==> src/rtl/crc_param_faulty_memory.sv <==
// -----------------------------------------------------------------------------
// crc_param_faulty_memory
//
// CRC-protected word memory with burst fault injection on the read path.
// Each entry holds a codeword {data, crc}. Codeword bit 0 is the crc LSB.
// The CRC is computed bit-serially, MSB of the data first. It uses init 0,
// no reflection and no final XOR. A write or read takes DATA_W+1 cycles after
// the accept edge. The design only detects errors; it does not correct them.
//
// Optional feature macro: CRC_MEM_ERR_LOG_EN. When it is defined, the module
// has the err_count and last_err_addr ports and the logic that drives them.
//
// Ports:
//   clk                 rising-edge clock
//   rst                 synchronous active-high reset (clears memory as well)
//   write, read         requests; sampled only while idle, write has priority
//   data_in, addr_in    write data / access address
//   fault_addr          lowest codeword bit of the injected burst
//   burst_error_length  burst length minus one
//   fault_enable        apply the burst mask to this read
//   mem_write_busy      write in progress
//   read_busy           read in progress
//   data_valid          data_out / error_detected valid (held until next op)
//   error_detected      CRC mismatch on the last read
//   data_out            data field of the last read (uncorrected)
//   err_count           [CRC_MEM_ERR_LOG_EN] saturating detected-error count
//   last_err_addr       [CRC_MEM_ERR_LOG_EN] address of the latest error
// -----------------------------------------------------------------------------
module crc_param_faulty_memory #(
    parameter int               DATA_W    = 8,
    parameter int               ADDR_W    = 4,
    parameter int               CRC_W     = 4,
    parameter logic [CRC_W-1:0] POLY      = 4'h3,
    parameter int               BURST_W   = 2,
    parameter int               FA_W      = 4,
    parameter int               ERR_CNT_W = 8
) (
    input  logic                 clk,
    input  logic                 rst,
    input  logic                 write,
    input  logic                 read,
    input  logic [DATA_W-1:0]    data_in,
    input  logic [ADDR_W-1:0]    addr_in,
    input  logic [FA_W-1:0]      fault_addr,
    input  logic [BURST_W-1:0]   burst_error_length,
    input  logic                 fault_enable,
    output logic                 mem_write_busy,
    output logic                 read_busy,
    output logic                 data_valid,
    output logic                 error_detected,
    output logic [DATA_W-1:0]    data_out
`ifdef CRC_MEM_ERR_LOG_EN
    ,
    output logic [ERR_CNT_W-1:0] err_count,
    output logic [ADDR_W-1:0]    last_err_addr
`endif
);

    localparam int CW_W  = DATA_W + CRC_W;
    localparam int DEPTH = 1 << ADDR_W;
    localparam int CNT_W = (DATA_W > 1) ? $clog2(DATA_W) : 1;

    localparam logic [2:0] ST_IDLE   = 3'd0;
    localparam logic [2:0] ST_WCALC  = 3'd1;
    localparam logic [2:0] ST_WSTORE = 3'd2;
    localparam logic [2:0] ST_RCALC  = 3'd3;
    localparam logic [2:0] ST_RCHECK = 3'd4;

    // One serial CRC step. The x^CRC_W term of the generator is implicit.
    function automatic logic [CRC_W-1:0] crc_step(input logic [CRC_W-1:0] crc,
                                                  input logic             b);
        logic fb;
        fb       = crc[CRC_W-1] ^ b;
        crc_step = (crc << 1) ^ (fb ? POLY : {CRC_W{1'b0}});
    endfunction

    logic [2:0]        state_r;
    logic [CW_W-1:0]   mem_r [DEPTH];
    logic [CW_W-1:0]   cw_r;      // write: {data, 0}; read: faulted codeword
    logic [CRC_W-1:0]  crc_r;
    logic [CNT_W-1:0]  cnt_r;     // data bit being folded in, counts down
    logic [ADDR_W-1:0] addr_r;
    logic              wbusy_r;
    logic              rbusy_r;
    logic              valid_r;
    logic              err_r;
    logic [DATA_W-1:0] dout_r;
    logic [CW_W-1:0]   mask_s;
    logic [DATA_W-1:0] data_field_s;

    assign data_field_s   = cw_r[CW_W-1:CRC_W];
    assign mem_write_busy = wbusy_r;
    assign read_busy      = rbusy_r;
    assign data_valid     = valid_r;
    assign error_detected = err_r;
    assign data_out       = dout_r;

    // Burst mask over codeword bits. Bits past the top of the codeword are dropped (no wrap).
    always_comb begin
        mask_s = {CW_W{1'b0}};
        for (int i = 0; i < CW_W; i++) begin
            mask_s[i] = fault_enable &&
                        (i >= int'(fault_addr)) &&
                        (i <= int'(fault_addr) + int'(burst_error_length));
        end
    end

    // Codeword storage: cleared on reset, written only in WSTORE.
    always_ff @(posedge clk) begin
        if (rst) begin
            for (int i = 0; i < DEPTH; i++) begin
                mem_r[i] <= {CW_W{1'b0}};
            end
        end else if (state_r == ST_WSTORE) begin
            mem_r[addr_r] <= {data_field_s, crc_r};
        end else begin
        end
    end

    // Sequencer and datapath. A reset in mid-operation aborts it without a store or data_valid.
    always_ff @(posedge clk) begin
        if (rst) begin
            state_r <= ST_IDLE;
            cw_r    <= {CW_W{1'b0}};
            crc_r   <= {CRC_W{1'b0}};
            cnt_r   <= {CNT_W{1'b0}};
            addr_r  <= {ADDR_W{1'b0}};
            wbusy_r <= 1'b0;
            rbusy_r <= 1'b0;
            valid_r <= 1'b0;
            err_r   <= 1'b0;
            dout_r  <= {DATA_W{1'b0}};
        end else begin
            case (state_r)
                ST_IDLE: begin
                    if (write) begin
                        addr_r  <= addr_in;
                        cw_r    <= {data_in, {CRC_W{1'b0}}};
                        crc_r   <= {CRC_W{1'b0}};
                        cnt_r   <= CNT_W'(DATA_W - 1);
                        wbusy_r <= 1'b1;
                        valid_r <= 1'b0;
                        state_r <= ST_WCALC;
                    end else if (read) begin
                        // Fault only corrupts the copy being checked, never the array.
                        addr_r  <= addr_in;
                        cw_r    <= mem_r[addr_in] ^ mask_s;
                        crc_r   <= {CRC_W{1'b0}};
                        cnt_r   <= CNT_W'(DATA_W - 1);
                        rbusy_r <= 1'b1;
                        valid_r <= 1'b0;
                        state_r <= ST_RCALC;
                    end else begin
                        state_r <= ST_IDLE;
                    end
                end
                ST_WCALC: begin
                    crc_r <= crc_step(crc_r, data_field_s[cnt_r]);
                    if (cnt_r == {CNT_W{1'b0}}) begin
                        state_r <= ST_WSTORE;
                    end else begin
                        cnt_r <= cnt_r - CNT_W'(1);
                    end
                end
                ST_WSTORE: begin
                    wbusy_r <= 1'b0;
                    state_r <= ST_IDLE;
                end
                ST_RCALC: begin
                    crc_r <= crc_step(crc_r, data_field_s[cnt_r]);
                    if (cnt_r == {CNT_W{1'b0}}) begin
                        state_r <= ST_RCHECK;
                    end else begin
                        cnt_r <= cnt_r - CNT_W'(1);
                    end
                end
                ST_RCHECK: begin
                    rbusy_r <= 1'b0;
                    valid_r <= 1'b1;
                    dout_r  <= data_field_s;
                    err_r   <= (crc_r != cw_r[CRC_W-1:0]);
                    state_r <= ST_IDLE;
                end
                default: begin
                    wbusy_r <= 1'b0;
                    rbusy_r <= 1'b0;
                    state_r <= ST_IDLE;
                end
            endcase
        end
    end

`ifdef CRC_MEM_ERR_LOG_EN
    logic [ERR_CNT_W-1:0] err_cnt_r;
    logic [ADDR_W-1:0]    last_addr_r;

    assign err_count     = err_cnt_r;
    assign last_err_addr = last_addr_r;

    // Error log: saturating mismatch count and the address of the latest mismatch.
    always_ff @(posedge clk) begin
        if (rst) begin
            err_cnt_r   <= {ERR_CNT_W{1'b0}};
            last_addr_r <= {ADDR_W{1'b0}};
        end else if ((state_r == ST_RCHECK) && (crc_r != cw_r[CRC_W-1:0])) begin
            last_addr_r <= addr_r;
            if (err_cnt_r != {ERR_CNT_W{1'b1}}) begin
                err_cnt_r <= err_cnt_r + ERR_CNT_W'(1);
            end else begin
                err_cnt_r <= err_cnt_r;
            end
        end else begin
        end
    end
`endif

endmodule

==> config.mk <==
export PLATFORM = asap7
export DESIGN_NAME = crc_param_faulty_memory
export DESIGN_NICKNAME = d
export VERILOG_FILES = /design/src/rtl/crc_param_faulty_memory.sv
export SDC_FILE = /design/constraint.sdc
export NUM_CORES = 1
export LEC_CHECK = 0
export ABC_CLOCK_PERIOD_IN_PS = 400
export BUFFER_PORTS_ARGS = -buffer_cell BUFx2_ASAP7_75t_R
export CAP_MARGIN = 20
export CORE_ASPECT_RATIO = 1.2
export CORE_MARGIN = 1.5
export CORE_UTILIZATION = 37
export CORNER = TC
export DETAILED_ROUTE_END_ITERATION = 10
export SLEW_MARGIN = 5
export SYNTH_ARGS = -nofsm -noshare
export SYNTH_HDL_FRONTEND = slang
export SYNTH_SLANG_ARGS = --single-unit
==> constraint.sdc <==
# times in ps, capacitances in fF
create_clock -name clk -period 400 [get_ports clk]
set_input_delay 80 -clock clk [delete_from_list [all_inputs] [get_ports clk]]
set_output_delay 80 -clock clk [all_outputs]
set_load 0.5 [all_outputs]
==> asap7_excerpts/config.mk <==
# Excerpt of asap7/config.mk
# A value set with ?= is a default, which the design's own settings replace.
export DONT_USE_CELLS          = *x1p*_ASAP7* *xp*_ASAP7*
export DONT_USE_CELLS          += SDF* ICG*
export MIN_ROUTING_LAYER       ?= M2
export MIN_CLK_ROUTING_LAYER   ?= M4
export MAX_ROUTING_LAYER       ?= M7
==> asap7_excerpts/tech.lef <==
# Excerpt of asap7/lef/asap7_tech_1x_201209.lef
LAYER M2
  TYPE ROUTING ;
  DIRECTION HORIZONTAL ;
  WIDTH 0.018 ;
  PITCH 0.045 0.036 ;
END M2
LAYER M3
  TYPE ROUTING ;
  DIRECTION VERTICAL ;
  PITCH 0.036 ;
  WIDTH 0.018 ;
END M3
LAYER M4
  TYPE ROUTING ;
  DIRECTION HORIZONTAL ;
  PITCH 0.048 ;
  WIDTH 0.024 ;
END M4
LAYER M5
  TYPE ROUTING ;
  DIRECTION VERTICAL ;
  PITCH 0.048 ;
  WIDTH 0.024 ;
END M5
LAYER M6
  TYPE ROUTING ;
  DIRECTION HORIZONTAL ;
  PITCH 0.064 ;
  WIDTH 0.032 ;
END M6
LAYER M7
  TYPE ROUTING ;
  DIRECTION VERTICAL ;
  PITCH 0.064 ;
  WIDTH 0.032 ;
  TYPE ROUTING ;
  DIRECTION VERTICAL ;
END M7
# Excerpt of asap7/lef/asap7sc7p5t_28_R_1x_220121a.lef
SITE asap7sc7p5t
  CLASS CORE ;
  SIZE 0.054 BY 0.270 ;
END asap7sc7p5t
==> asap7_excerpts/setRC.tcl <==
# Excerpt of asap7/setRC.tcl
# Resistance in kohm and capacitance in fF, per um of wire. Final timing uses extracted values instead.
set_layer_rc -layer M2 -resistance 4.62311E-02 -capacitance 1.84542E-01
set_layer_rc -layer M3 -resistance 3.63251E-02 -capacitance 1.53955E-01
set_layer_rc -layer M4 -resistance 2.03083E-02 -capacitance 1.89434E-01
set_layer_rc -layer M5 -resistance 1.93005E-02 -capacitance 1.71593E-01
set_layer_rc -layer M6 -resistance 1.18619E-02 -capacitance 1.76146E-01
set_layer_rc -layer M7 -resistance 1.25311E-02 -capacitance 1.47030E-01
set_wire_rc -signal -resistance 3.23151E-02 -capacitance 1.73323E-01
set_wire_rc -clock -resistance 5.13971E-02 -capacitance 1.44549E-01
==> asap7_excerpts/cells.lib <==
/* Excerpt of the cell library that the flow read, with its values unchanged. Cells: for some kinds
   of gate, the type with the most total area after synthesis of run 1. It also covers part of the
   worst setup path after synthesis of run 1. Delay tables are given for some arcs of that path. Of
   an arc's conditions, only those that set its delay on the path are kept. All files have the units
   and conditions of the first. Everything else is left out. */
/* asap7/lib/NLDM/asap7sc7p5t_AO_RVT_TT_nldm_211120.lib.gz */
library (asap7sc7p5t_AO_RVT_TT_nldm_211120) {
  delay_model : table_lookup;
  capacitive_load_unit (1,ff);
  leakage_power_unit : "1pW";
  time_unit : "1ps";
  voltage_unit : "1V";
  nom_temperature : 25;
  nom_voltage : 0.7;
  operating_conditions (PVT_0P7V_25C) {
    process : 1;
    temperature : 25;
    voltage : 0.7;
  }
  lu_table_template (delay_template_7x7_x1) {
    variable_1 : input_net_transition;
    variable_2 : total_output_net_capacitance;
  }
  cell (AO22x1_ASAP7_75t_R) {
    area : 0.13122;
    pin (Y) {
      direction : output;
      function : "(A1 * A2) + (B1 * B2)";
      timing () {
        related_pin : "B2";
        timing_sense : positive_unate;
        timing_type : combinational;
        when : "(!A1 * A2 * B1)";
        cell_fall (delay_template_7x7_x1) {
          index_1 ("5, 10, 20, 40, 80, 160, 320");
          index_2 ("0.72, 1.44, 2.88, 5.76, 11.52, 23.04, 46.08");
          values ( \
            "24.0309, 27.3242, 32.862, 42.7821, 61.7015, 99.1215, 173.79", \
            "25.3277, 28.6138, 34.2984, 44.1288, 63.1216, 100.602, 175.217", \
            "28.4966, 31.7846, 37.349, 47.2748, 66.2119, 103.636, 178.31", \
            "34.4244, 37.735, 43.3268, 53.2789, 72.2268, 109.7, 184.368", \
            "43.1223, 46.6013, 52.3921, 62.5647, 81.6233, 119.059, 193.71", \
            "55.1387, 58.9317, 64.9464, 75.0281, 94.3645, 132.023, 206.718", \
            "71.4758, 75.7571, 82.2805, 92.8854, 111.966, 149.39, 224.564" \
          );
        }
      }
    }
    pin (A1) {
      direction : input;
      capacitance : 0.373286;
      rise_capacitance : 0.373286;
      fall_capacitance : 0.372736;
    }
    pin (A2) {
      direction : input;
      capacitance : 0.408576;
      rise_capacitance : 0.404259;
      fall_capacitance : 0.408576;
    }
    pin (B1) {
      direction : input;
      capacitance : 0.396932;
      rise_capacitance : 0.396932;
      fall_capacitance : 0.391589;
    }
    pin (B2) {
      direction : input;
      capacitance : 0.423442;
      rise_capacitance : 0.423442;
      fall_capacitance : 0.423239;
    }
  }
}
/* asap7/lib/NLDM/asap7sc7p5t_INVBUF_RVT_TT_nldm_220122.lib.gz */
library (asap7sc7p5t_INVBUF_RVT_TT_nldm_211120) {
  cell (BUFx2_ASAP7_75t_R) {
    area : 0.0729;
    leakage_power () {
      value : 136.426;
    }
    pin (Y) {
      direction : output;
      function : "A";
    }
    pin (A) {
      direction : input;
      capacitance : 0.534279;
      rise_capacitance : 0.534279;
      fall_capacitance : 0.53423;
    }
  }
}
/* asap7/lib/NLDM/asap7sc7p5t_OA_RVT_TT_nldm_211120.lib.gz */
library (asap7sc7p5t_OA_RVT_TT_nldm_211120) {
  lu_table_template (delay_template_7x7_x1) {
    variable_1 : input_net_transition;
    variable_2 : total_output_net_capacitance;
  }
  cell (OA211x2_ASAP7_75t_R) {
    area : 0.11664;
    pin (Y) {
      direction : output;
      function : "(A1 * B * C) + (A2 * B * C)";
      timing () {
        related_pin : "B";
        timing_sense : positive_unate;
        timing_type : combinational;
        when : "(A1 * A2 * C)";
        cell_fall (delay_template_7x7_x1) {
          index_1 ("5, 10, 20, 40, 80, 160, 320");
          index_2 ("1.44, 2.88, 5.76, 11.52, 23.04, 46.08, 92.16");
          values ( \
            "35.09, 39.0991, 45.5272, 56.2338, 75.6081, 113.393, 188.486", \
            "36.8354, 40.8781, 47.2683, 57.9714, 77.4708, 115.231, 190.341", \
            "40.1358, 44.159, 50.5925, 61.3056, 80.8182, 118.601, 193.693", \
            "47.7278, 51.6978, 58.1822, 68.9126, 88.4301, 126.244, 201.343", \
            "61.6576, 65.7377, 72.195, 82.9658, 102.491, 140.269, 215.308", \
            "82.877, 87.5061, 94.5731, 105.796, 125.486, 163.275, 238.28", \
            "113.474, 118.779, 126.622, 138.773, 158.961, 196.839, 271.905" \
          );
        }
      }
    }
    pin (A1) {
      direction : input;
      capacitance : 0.488092;
      rise_capacitance : 0.483123;
      fall_capacitance : 0.488092;
    }
    pin (A2) {
      direction : input;
      capacitance : 0.516908;
      rise_capacitance : 0.516651;
      fall_capacitance : 0.516908;
    }
    pin (B) {
      direction : input;
      capacitance : 0.393812;
      rise_capacitance : 0.393812;
      fall_capacitance : 0.387549;
    }
    pin (C) {
      direction : input;
      capacitance : 0.404454;
      rise_capacitance : 0.404454;
      fall_capacitance : 0.395856;
    }
  }
  cell (OAI21x1_ASAP7_75t_R) {
    area : 0.11664;
    leakage_power () {
      value : 140.085;
    }
    pin (Y) {
      direction : output;
      function : "(!A1 * !A2) + (!B)";
    }
    pin (A1) {
      direction : input;
      capacitance : 1.1124;
      rise_capacitance : 1.1124;
      fall_capacitance : 1.09705;
    }
    pin (A2) {
      direction : input;
      capacitance : 0.952497;
      rise_capacitance : 0.952497;
      fall_capacitance : 0.952422;
    }
    pin (B) {
      direction : input;
      capacitance : 1.25069;
      rise_capacitance : 1.24855;
      fall_capacitance : 1.25069;
    }
  }
}
/* asap7/lib/NLDM/asap7sc7p5t_SEQ_RVT_TT_nldm_220123.lib */
library (asap7sc7p5t_SEQ_RVT_TT_nldm_220123) {
  cell (DFFHQNx1_ASAP7_75t_R) {
    area : 0.2916;
    leakage_power () {
      value : 229.737;
    }
    pin (QN) {
      direction : output;
      function : "IQN";
    }
    pin (CLK) {
      direction : input;
      capacitance : 0.474736;
      rise_capacitance : 0.474467;
      fall_capacitance : 0.474736;
    }
    pin (D) {
      direction : input;
      capacitance : 0.558822;
      rise_capacitance : 0.558822;
      fall_capacitance : 0.555706;
    }
    ff (IQN,IQNN) {
      clocked_on : "CLK";
      next_state : "!D";
    }
  }
}
/* asap7/lib/NLDM/asap7sc7p5t_SIMPLE_RVT_TT_nldm_211120.lib.gz */
library (asap7sc7p5t_SIMPLE_RVT_TT_nldm_211120) {
  cell (AND2x2_ASAP7_75t_R) {
    area : 0.08748;
    leakage_power () {
      value : 149.786;
    }
    pin (Y) {
      direction : output;
      function : "(A * B)";
    }
    pin (A) {
      direction : input;
      capacitance : 0.483326;
      rise_capacitance : 0.483326;
      fall_capacitance : 0.470103;
    }
    pin (B) {
      direction : input;
      capacitance : 0.526322;
      rise_capacitance : 0.526025;
      fall_capacitance : 0.526322;
    }
  }
  cell (OR3x1_ASAP7_75t_R) {
    area : 0.08748;
    leakage_power () {
      value : 98.7865;
    }
    pin (Y) {
      direction : output;
      function : "(A) + (B) + (C)";
    }
    pin (A) {
      direction : input;
      capacitance : 0.591509;
      rise_capacitance : 0.591509;
      fall_capacitance : 0.589412;
    }
    pin (B) {
      direction : input;
      capacitance : 0.553062;
      rise_capacitance : 0.541743;
      fall_capacitance : 0.553062;
    }
    pin (C) {
      direction : input;
      capacitance : 0.553348;
      rise_capacitance : 0.540973;
      fall_capacitance : 0.553348;
    }
  }
}
The excerpt's cells in the synthesized netlist of run 1

Instances and area:

| cell type        | count | area of all instances (um^2) |
|---|---|---|
| DFFHQNx1         | 230   | 67.068 |
| OAI21x1          | 200   | 23.328 |
| OR3x1            | 239   | 20.908 |
| OA211x2          | 78    | 9.098 |
| BUFx2            | 111   | 8.092 |
| AND2x2           | 74    | 6.474 |
| AO22x1           | 17    | 2.231 |
| other types (29) | 397   | 35.604 |
| total            | 1346  | 172.802 |

Slew, load and delay along the worst setup path after synthesis of run 1

No wires, ideal clock.

Path type: input port to flip-flop
Input arrival: 80.0 ps

Arc by arc:

| cell type | arc    | edges      | input transition (ps) | fanout | load (fF) | cell delay (ps) |
|---|---|---|---|---|---|---|
| AND2x2    | A->Y   | rise->rise | 0.0                   | 1      | 1.49      | 18.5 |
| FAx1      | CI->SN | rise->fall | 12.1                  | 6      | 3.66      | 94.2 |
| AO22x1    | B2->Y  | fall->fall | 76.2                  | 3      | 1.58      | 46.3 |
| OR3x1     | C->Y   | fall->fall | 18.5                  | 1      | 0.55      | 30.0 |
| AO21x1    | A1->Y  | fall->fall | 10.9                  | 2      | 0.91      | 22.3 |
| OA211x2   | B->Y   | fall->fall | 11.3                  | 1      | 1.15      | 36.4 |
| NAND3x1   | C->Y   | fall->rise | 14.6                  | 1      | 0.98      | 18.8 |
| AND5x2    | C->Y   | rise->rise | 22.0                  | 1      | 0.56      | 39.7 |

Arrival time: 386.3 ps
Required time: 379.4 ps
Setup slack: -6.9 ps

==> results_dict.tcl, run 1 <==
set metrics [dict create \
    switching_share_pct 29.47 \
    yosys_warnings 1 \
    p_comb_share_pct 20.0 \
    postCtsSetupBuffers 0 \
    synth_area_leader_cell "DFFHQNx1" \
    fp.dieArea_um2 606.2 \
    cts_resized 0 \
    synthTopCellsByCount "OR3x1 (239), DFFHQNx1 (230), OAI21x1 (200), BUFx2 (111), INVx1 (82)" \
    final_net_count 1334 \
    grt_pass1_wl_mm 6.202 \
    internal_power_mw 1.127 \
    core-area_um2 463.0 \
    min_path_type "in2reg" \
    final_antenna_net_count 0 \
    synth.area.top_cells "DFFHQNx1 (39%), OAI21x1 (13%), OR3x1 (12%)" \
    drv_cap 0 \
    p_seq_share_pct 46.2 \
    die_h_um 26.67 \
    tns_ps 0 \
    wl_m3_mm 2.137 \
    htreeDepth 1 \
    cts_tree "done" \
    syn-num-nets 1370 \
    rsz0062_at_grt "false" \
    dp.cells 1465 \
    slew_viol_final 0 \
    gp_congestion 0.5703 \
    syn_inst 1346 \
    place_hpwl_mm 2.819 \
    row_count 87 \
    vdd_drop_max_mv 4.016 \
    async_flop_share_pct 0 \
    cp_max_fo 21 \
    start_util_pct 37.32 \
    cts.clk_slew.worst_paths_ps 17 \
    port-buffer-count 34 \
    grt_usage_pct 8.055 \
    min_period_ps 336.3 \
    slew-limit-headroom_pct 45.21 \
    drt_first_iter_violations 262 \
    crit_required_ps 473 \
    drt-wirelength-per-cell_um 2.813 \
    root_buffer "BUFx8" \
    post-route-util_pct 39.03 \
    vias_per_cell 8.187 \
    end_kind "flip-flop" \
    fin_crit_sh_pct 84.06 \
    hold_viol_final 0 \
    syn_area_per_cell_um2 0.1284 \
    fmax_mhz 2974 \
    mappedNetlistArea_um2 172.8 \
    synth_cell_type_count 36 \
    clock-skew-final_ps 7.235 \
    n_fill_cell 2225 \
    routed-via-count 12210 \
    synth_top_area_share_pct 38.81 \
    grt_max_degree 210 \
    p_switching_uw 471.0 \
    hold_buffers 0 \
    p_clk_share_pct 33.8 \
    grt_pass1_vias 10650 \
    route.detailed.drc 0 \
    path_class "reg2reg" \
    finalSetupViolCount 0 \
    fin_cells 1491 \
    cts.sinks 230 \
    crit_path_start_kind "flip-flop" \
    stdcell_area_um2 180.7 \
    cts_buffers 15 \
    ys_seq_area_share_pct 38.81 \
    area_growth_pct 4.573 \
    drive_gt1_share_pct 23.99 \
    dieWidth_um 22.73 \
    arrival_ps 410 \
    route.layer.m2.wl_mm 1.725 \
    status "complete, no violations" \
    yosysMostFrequentCell "OR3x1" \
    drt_pass1_iterations 4 \
    seqCellArea_um2 67.07 \
    p_leak_nw 162.8 \
    wl_m4_um 296 \
    clock_latency_ps 83 \
    synth-seq-cells 230 \
    power_density_nw_per_um2 8845 \
    multi_input_area_um2 91.42 \
    ioPinCount 35 \
    routed_wl_mm 4.194 \
    clockBufferDepth 3 \
    grt_remaining_overflow 0 \
    yosys_most_used_dff "DFFHQNx1" \
    worst_pin_slew_ps 175.3 \
    antenna_cells 0 \
    finalPower_mw 1.598 \
    post_dp_cell_area_um2 174.0 \
]
## metal layers
metal	vias to the layer above	global-route usage, %	part of all wire (%)
M1	4615	-	-
M2	6990	19.75	41
M3	570	17.16	51
M4	32	1.208	7.1
M5	0	0.6659	0.83
M6	0	0	0
M7	-	0	0
## through the flow
stage,hold slack [ps],setup WS (ps)
6_report,17.12,63.75
5_1_grt,14.89,61.44
4_1_cts,15.29,70.45
3_5_place_dp,61.05,21.38
3_3_place_gp,61.07,20.14
2_1_floorplan,59.85,0.9084
## layout by cell type (no fill, tap or decap), types with 4 or more instances in the layout
cell | netlist | routed
OR4x1 | 16 | 16
AOI21x1 | 6 | 6
AND2x2 | 74 | 73
BUFx16f | 0 | 12
BUFx3 | 15 | 36
OA211x2 | 78 | 78
BUFx2 | 111 | 33
OA33x2 | 4 | 4
OAI21x1 | 200 | 200
AND3x1 | 21 | 21
OA21x2 | 17 | 17
INVx1 | 82 | 82
OR3x1 | 239 | 239
INVx3 | 1 | 4
NOR3x1 | 5 | 5
NOR2x1 | 18 | 18
OR2x2 | 27 | 27
DFFHQNx1 | 230 | 230
BUFx6f | 3 | 6
AO221x1 | 6 | 6
XNOR2x2 | 6 | 6
AOI211x1 | 6 | 6
NAND2x1 | 72 | 72
AO21x1 | 64 | 64
AO22x1 | 17 | 17
AND4x1 | 7 | 7
## worst max-delay path, cell delays in order (launching register included)
cell	delay (ps)
DFFHQNx1	92
INVx1	39
OR3x1	36
BUFx3	36
AO21x1	30
OR3x1	30
AO21x1	22
OA211x2	36
## layout make-up
class / count / area share [%]
clock buffer: 20 / 3.018
clock inverter: 4 / 0.1856
inverter: 84 / 2.074
multi-input combinational: 900 / 50.59
sequential: 230 / 37.11
tap: 174 / 2.808
timing repair buffer: 79 / 4.212
## power groups by stage
stage          combinational (mW)  clock, mW  sequential [mW]
2_1_floorplan               0.283          0            0.744
3_3_place_gp                0.313          0            0.761
3_5_place_dp                0.314          0            0.761
4_1_cts                     0.314      0.545            0.739
5_1_grt                     0.331      0.565            0.738
6_report                    0.319      0.541            0.738
## registers in the layout (all words and copies together), names as in the netlist
register        cells
mem_r             192
addr_r              4
state_r             3
error_detected      1
mem_write_busy      1
cw_r               12
data_valid          1
data_out            8
cnt_r               3
read_busy           1
crc_r               4
## path summary, 6_finish.rpt
kind / cells after the start / slack, ps / start / to
worst max-delay path: 7 / 64 / state_r[2]$_SDFFE_PP0P_ / cw_r[7]$_SDFFE_PP0P_
worst min-delay path: 2 / 17 / rst / read_busy$_SDFFE_PP0P_
worst max register to register: 7 / 64 / state_r[2]$_SDFFE_PP0P_ / cw_r[7]$_SDFFE_PP0P_
worst min register to register: 2 / 61 / mem_r[7][5]$_SDFFCE_PN0P_ / mem_r[7][5]$_SDFFCE_PN0P_
## logic make-up (layout without fill, tap and decap cells)
logic type / count (synthesis) / in the layout / share of synthesized area (%)
AND/OR/NAND/NOR: 486 / 486 / 25.32
AO/OA/AOI/OAI: 404 / 404 / 26.61
flip-flops: 230 / 230 / 38.81
buffers and inverters: 216 / 187 / 8.319
XOR/XNOR: 8 / 8 / 0.7425
adder cells (fa/ha/maj): 2 / 2 / 0.1941
Power figures use the tool's default switching activity.
==> inputs of run 2 (changes only) <==
Settings changed: ABC_CLOCK_PERIOD_IN_PS 400 to 340.
Clock period 400 ps to 340 ps, I/O delays scaled along.
==> run 2 against run 1 <==
Routed wire length shrank 0.43%. Sequential cell count is the same. Critical path depth is the same. Count of clock-buffer cells in the layout grew 4. Cell area grew 1.9%. Combinational power grew 23%. Via count grew 0.99%. Clock power grew 21%. Worst setup slack lost 29 ps. Non-clock buffer count grew 36.
==> results_dict.tcl, run 2 (synthesis results as in run 1) <==
set metrics [dict create \
    route.detailed.drc 0 \
    port-buffer-count 34 \
    vias_per_cell 8.068 \
    layout_common_cells "OR3x1 (239), DFFHQNx1 (230), OAI21x1 (200), INVx1 (82), OA211x2 (78)" \
    row_count 87 \
    core-area_um2 463.0 \
    rsz0062_at_grt "false" \
    clockBufferDepth 3 \
    finalSetupViolCount 0 \
    fin_ws_ps 34.55 \
    vdd_drop_max_mv 3.902 \
    area_growth_pct 6.556 \
    die_h_um 26.67 \
    final_net_count 1370 \
    post_dp_cell_area_um2 177.5 \
    end_kind "flip-flop" \
    grt_max_degree 168 \
    crit_required_ps 420 \
    status "complete, no violations" \
    htreeDepth 1 \
    place_hpwl_mm 2.805 \
    hold_ws_ps 27.94 \
    post-route-util_pct 39.77 \
    routed_wl_mm 4.176 \
    fmax_mhz 3274 \
    routed-via-count 12330 \
    final_antenna_net_count 0 \
    cts_buffers 15 \
    cts.sinks 230 \
    cp_max_fo 21 \
    dp.cells 1502 \
    slew-limit-headroom_pct 52.83 \
    postCtsSetupBuffers 0 \
    arrival_ps 385 \
    drive_gt1_share_pct 26.07 \
    worst_pin_slew_ps 151.0 \
    fin_crit_sh_pct 89.84 \
    path_class "reg2reg" \
    start_util_pct 37.32 \
    slew_viol_final 0 \
    antenna_cells 0 \
    gp_congestion 0.5758 \
    grt_usage_pct 8.062 \
    crit_path_start_kind "flip-flop" \
    grt_pass1_vias 10790 \
    tns_ps 0 \
    finalPower_mw 1.907 \
    cts.clk_slew.worst_paths_ps 17 \
    grt_remaining_overflow 0 \
    largest-register "mem_r" \
    min_period_ps 305.5 \
    p_leak_nw 167.8 \
    drt-wirelength-per-cell_um 2.733 \
    root_buffer "BUFx8" \
    fin_cells 1528 \
    drt_first_iter_violations 257 \
    largest_register_ffs 192 \
    dieWidth_um 22.73 \
    hold_buffers 0 \
    clock_latency_ps 83 \
    n_fill_cell 2212 \
    dp_slack_ps -23.48 \
    drv_cap 0 \
    ioPinCount 35 \
    power_density_nw_per_um2 10360 \
    drt_pass1_iterations 5 \
    cts_tree "done" \
    clock-skew-final_ps 7.809 \
    min_path_type "in2reg" \
    stdcell_area_um2 184.1 \
    fp.dieArea_um2 606.2 \
    cts_resized 0 \
    grt_pass1_wl_mm 6.226 \
    hold_viol_final 0 \
    final_common_cell "OR3x1" \
]
-- run 2: cell types whose count changed in the layout (fill, tap and decap cells not counted), sizes merged --
cell,change
BUF,+40
CKINVDC,+1
INV,-4
-- run 2: worst paths after layout --
path / startpoint / endpoint / slack, ps / cells past startpoint
setup / recovery: state_r[2]$_SDFFE_PP0P_ / cw_r[7]$_SDFFE_PP0P_ / 35 / 7
hold / removal: data_in[0] / cw_r[4]$_SDFFE_PP0P_ / 28 / 4
setup reg to reg: state_r[2]$_SDFFE_PP0P_ / cw_r[7]$_SDFFE_PP0P_ / 35 / 7
hold reg to reg: mem_r[15][5]$_SDFFCE_PN0P_ / mem_r[15][5]$_SDFFCE_PN0P_ / 61 / 2
-- run 2: worst max-delay path, cell delays in order (launching register included) --
cell and delay, ps:
DFFHQNx1 84, INVx1 35, OR3x1 38, BUFx6f 27, AO21x1 26, OR3x1 30
AO21x1 22, OA211x2 36
-- run 2: cell type report --
| class | instances | area [µm²] | area share (%) |
|---|---|---|---|
| Clock inverter | 1 | 0.3499 | 0.1900 |
| Multi-Input combinational cell | 900 | 91.42 | 49.65 |
| Timing Repair Buffer | 115 | 10.64 | 5.780 |
| Tap cell | 174 | 5.074 | 2.756 |
| Inverter | 84 | 3.747 | 2.035 |
| Sequential cell | 230 | 67.07 | 36.42 |
| Clock buffer | 24 | 5.832 | 3.167 |
-- run 2: report_power, final --
part / internal [mW] / leakage [nW] / switching, mW
sequential: 0.839 / 50.4 / 0.0233
clock: 0.356 / 9.09 / 0.297
combinational: 0.153 / 108 / 0.239
-- run 2: layer usage --
layer | vias to the layer above | routed length, µm | global-route usage [%]
M3 | 637 | 2025 | 16.32
M2 | 6954 | 1695 | 19.83
M1 | 4688 | - | -
M4 | 49 | 365 | 1.548
M6 | 0 | 0 | 0
M7 | - | 0 | 0
M5 | 0 | 89 | 1.398
==> inputs of run 3 (changes only) <==
Settings changed: RECOVER_POWER set to 25.
==> run 3 against run 2 <==
Sequential cell count unchanged. Highest routed layer unchanged. Fmax is 3.0% lower. Critical endpoint is now cw_r[6]$_SDFFE_PP0P_. Via count grew 0.45%. Register-to-register slack lost 9.6 ps. Largest cell class unchanged. Cell count is the same. Critical path type unchanged.
==> results_dict.tcl, run 3 (synthesis results as in run 1) <==
set metrics [dict create \
    clock_latency_ps 83 \
    routed_wl_mm 4.179 \
    cp_max_fo 15 \
    cts_resized 0 \
    r2r_cells 6 \
    min_period_ps 315.0 \
    die_h_um 26.67 \
    drt-wirelength-per-cell_um 2.735 \
    largest_register_ffs 192 \
    cts_tree "done" \
    drv_cap 0 \
    finalSetupViolCount 0 \
    end_kind "flip-flop" \
    drive_gt1_share_pct 26.07 \
    route.detailed.drc 0 \
    rsz0062_at_grt "false" \
    largest-register "mem_r" \
    p_leak_nw 167.5 \
    routed-via-count 12380 \
    reg2reg_to "cw_r[6]$_SDFFE_PP0P_" \
    start_util_pct 37.32 \
    reg2reg_slack_ps 25 \
    hold_viol_final 0 \
    htreeDepth 1 \
    place_hpwl_mm 2.805 \
    worstHoldStart "data_in[0]" \
    root_buffer "BUFx8" \
    wl_m3_mm 2.031 \
    tns_ps 0 \
    slew-limit-headroom_pct 43.47 \
    dieWidth_um 22.73 \
    cts.clk_slew.worst_paths_ps 17 \
    grt_pass1_wl_mm 6.226 \
    n_fill_cell 2215 \
    drt_first_iter_violations 261 \
    cts.sinks 230 \
    final_net_count 1370 \
    core-area_um2 463.0 \
    grt_remaining_overflow 0 \
    port-buffer-count 34 \
    wl_m4_um 370 \
    hold_buffers 0 \
    status "complete, no violations" \
    ioPinCount 35 \
    post_dp_cell_area_um2 177.5 \
    min_path_type "in2reg" \
    postCtsSetupBuffers 0 \
    final_common_cell "OR3x1" \
    fin_ws_ps 24.95 \
    gp_congestion 0.5758 \
    finalPower_mw 1.904 \
    cts_buffers 15 \
    worst_pin_slew_ps 180.9 \
    slew_viol_final 0 \
    crit_required_ps 417 \
    power_density_nw_per_um2 10350 \
    hold_ws_ps 27.97 \
    post-route-util_pct 39.74 \
    min_to "cw_r[4]$_SDFFE_PP0P_" \
    r2r-start "state_r[2]$_SDFFE_PP0P_" \
    fmax_mhz 3174 \
    fp.dieArea_um2 606.2 \
    path_class "reg2reg" \
    whs_path_depth 4 \
    vdd_drop_max_mv 3.907 \
    grt_pass1_vias 10790 \
    clock-skew-final_ps 7.729 \
    fin_cells 1528 \
    final_antenna_net_count 0 \
    grt_max_degree 168 \
    dp_slack_ps -23.48 \
    crit_path_start_kind "flip-flop" \
    drt_pass1_iterations 4 \
    row_count 87 \
    area_growth_pct 6.472 \
    grt_usage_pct 8.062 \
    fin_crit_sh_pct 92.66 \
    clockBufferDepth 3 \
    antenna_cells 0 \
    stdcell_area_um2 184.0 \
    arrival_ps 392 \
    layout_common_cells "OR3x1 (239), DFFHQNx1 (230), OAI21x1 (200), INVx1 (82), OA211x2 (78)" \
    vias_per_cell 8.104 \
    route.layer.m2.wl_mm 1.690 \
    dp.cells 1502 \
]
-- run 3: worst max-delay path by stage --
stage                            start                     to  slack, ps  cells after the start
2_1_floorplan            fault_addr[0]  cw_r[10]$_SDFFE_PP0P_        -47                      8
3_5_place_dp             fault_addr[0]  cw_r[10]$_SDFFE_PP0P_        -23                      9
3_3_place_gp             fault_addr[0]  cw_r[10]$_SDFFE_PP0P_        -26                      9
5_1_grt        state_r[2]$_SDFFE_PP0P_   cw_r[6]$_SDFFE_PP0P_         19                      6
6_report       state_r[2]$_SDFFE_PP0P_   cw_r[6]$_SDFFE_PP0P_         25                      6
4_1_cts        state_r[2]$_SDFFE_PP0P_   cw_r[7]$_SDFFE_PP0P_         38                      7
-- run 3: critical path, cell delays in order, from the launching register on --
cell and delay (ps):
DFFHQNx1 84, AND3x1 44, OA21x2 53, BUFx2 48
OA21x2 29, AND4x1 35, NOR3x1 13
-- run 3: power breakdown --
| part | switching, mW | internal (mW) | total (mW) | leakage [nW] |
|---|---|---|---|---|
| clock | 0.297 | 0.356 | 0.653 | 9.09 |
| combinational | 0.239 | 0.150 | 0.389 | 108 |
| sequential | 0.0232 | 0.839 | 0.862 | 50.4 |
-- run 3: metal layers --
metal / share of wire [%] / GRT usage, % / vias up
M1: - / - / 4688
M4: 8.9 / 1.548 / 46
M2: 40 / 19.83 / 7003
M7: 0 / 0 / -
M5: 2.1 / 1.398 / 0
M6: 0 / 0 / 0
M3: 49 / 16.32 / 646
-- run 3: cell type report --
type / instances / area (µm²) / share of cell area, %
multi-input combinational: 900 / 91.42 / 49.69
clock buffer: 24 / 5.832 / 3.170
sequential: 230 / 67.07 / 36.45
inverter: 84 / 3.747 / 2.037
tap: 174 / 5.074 / 2.758
timing repair buffer: 115 / 10.50 / 5.706
clock inverter: 1 / 0.3499 / 0.1902
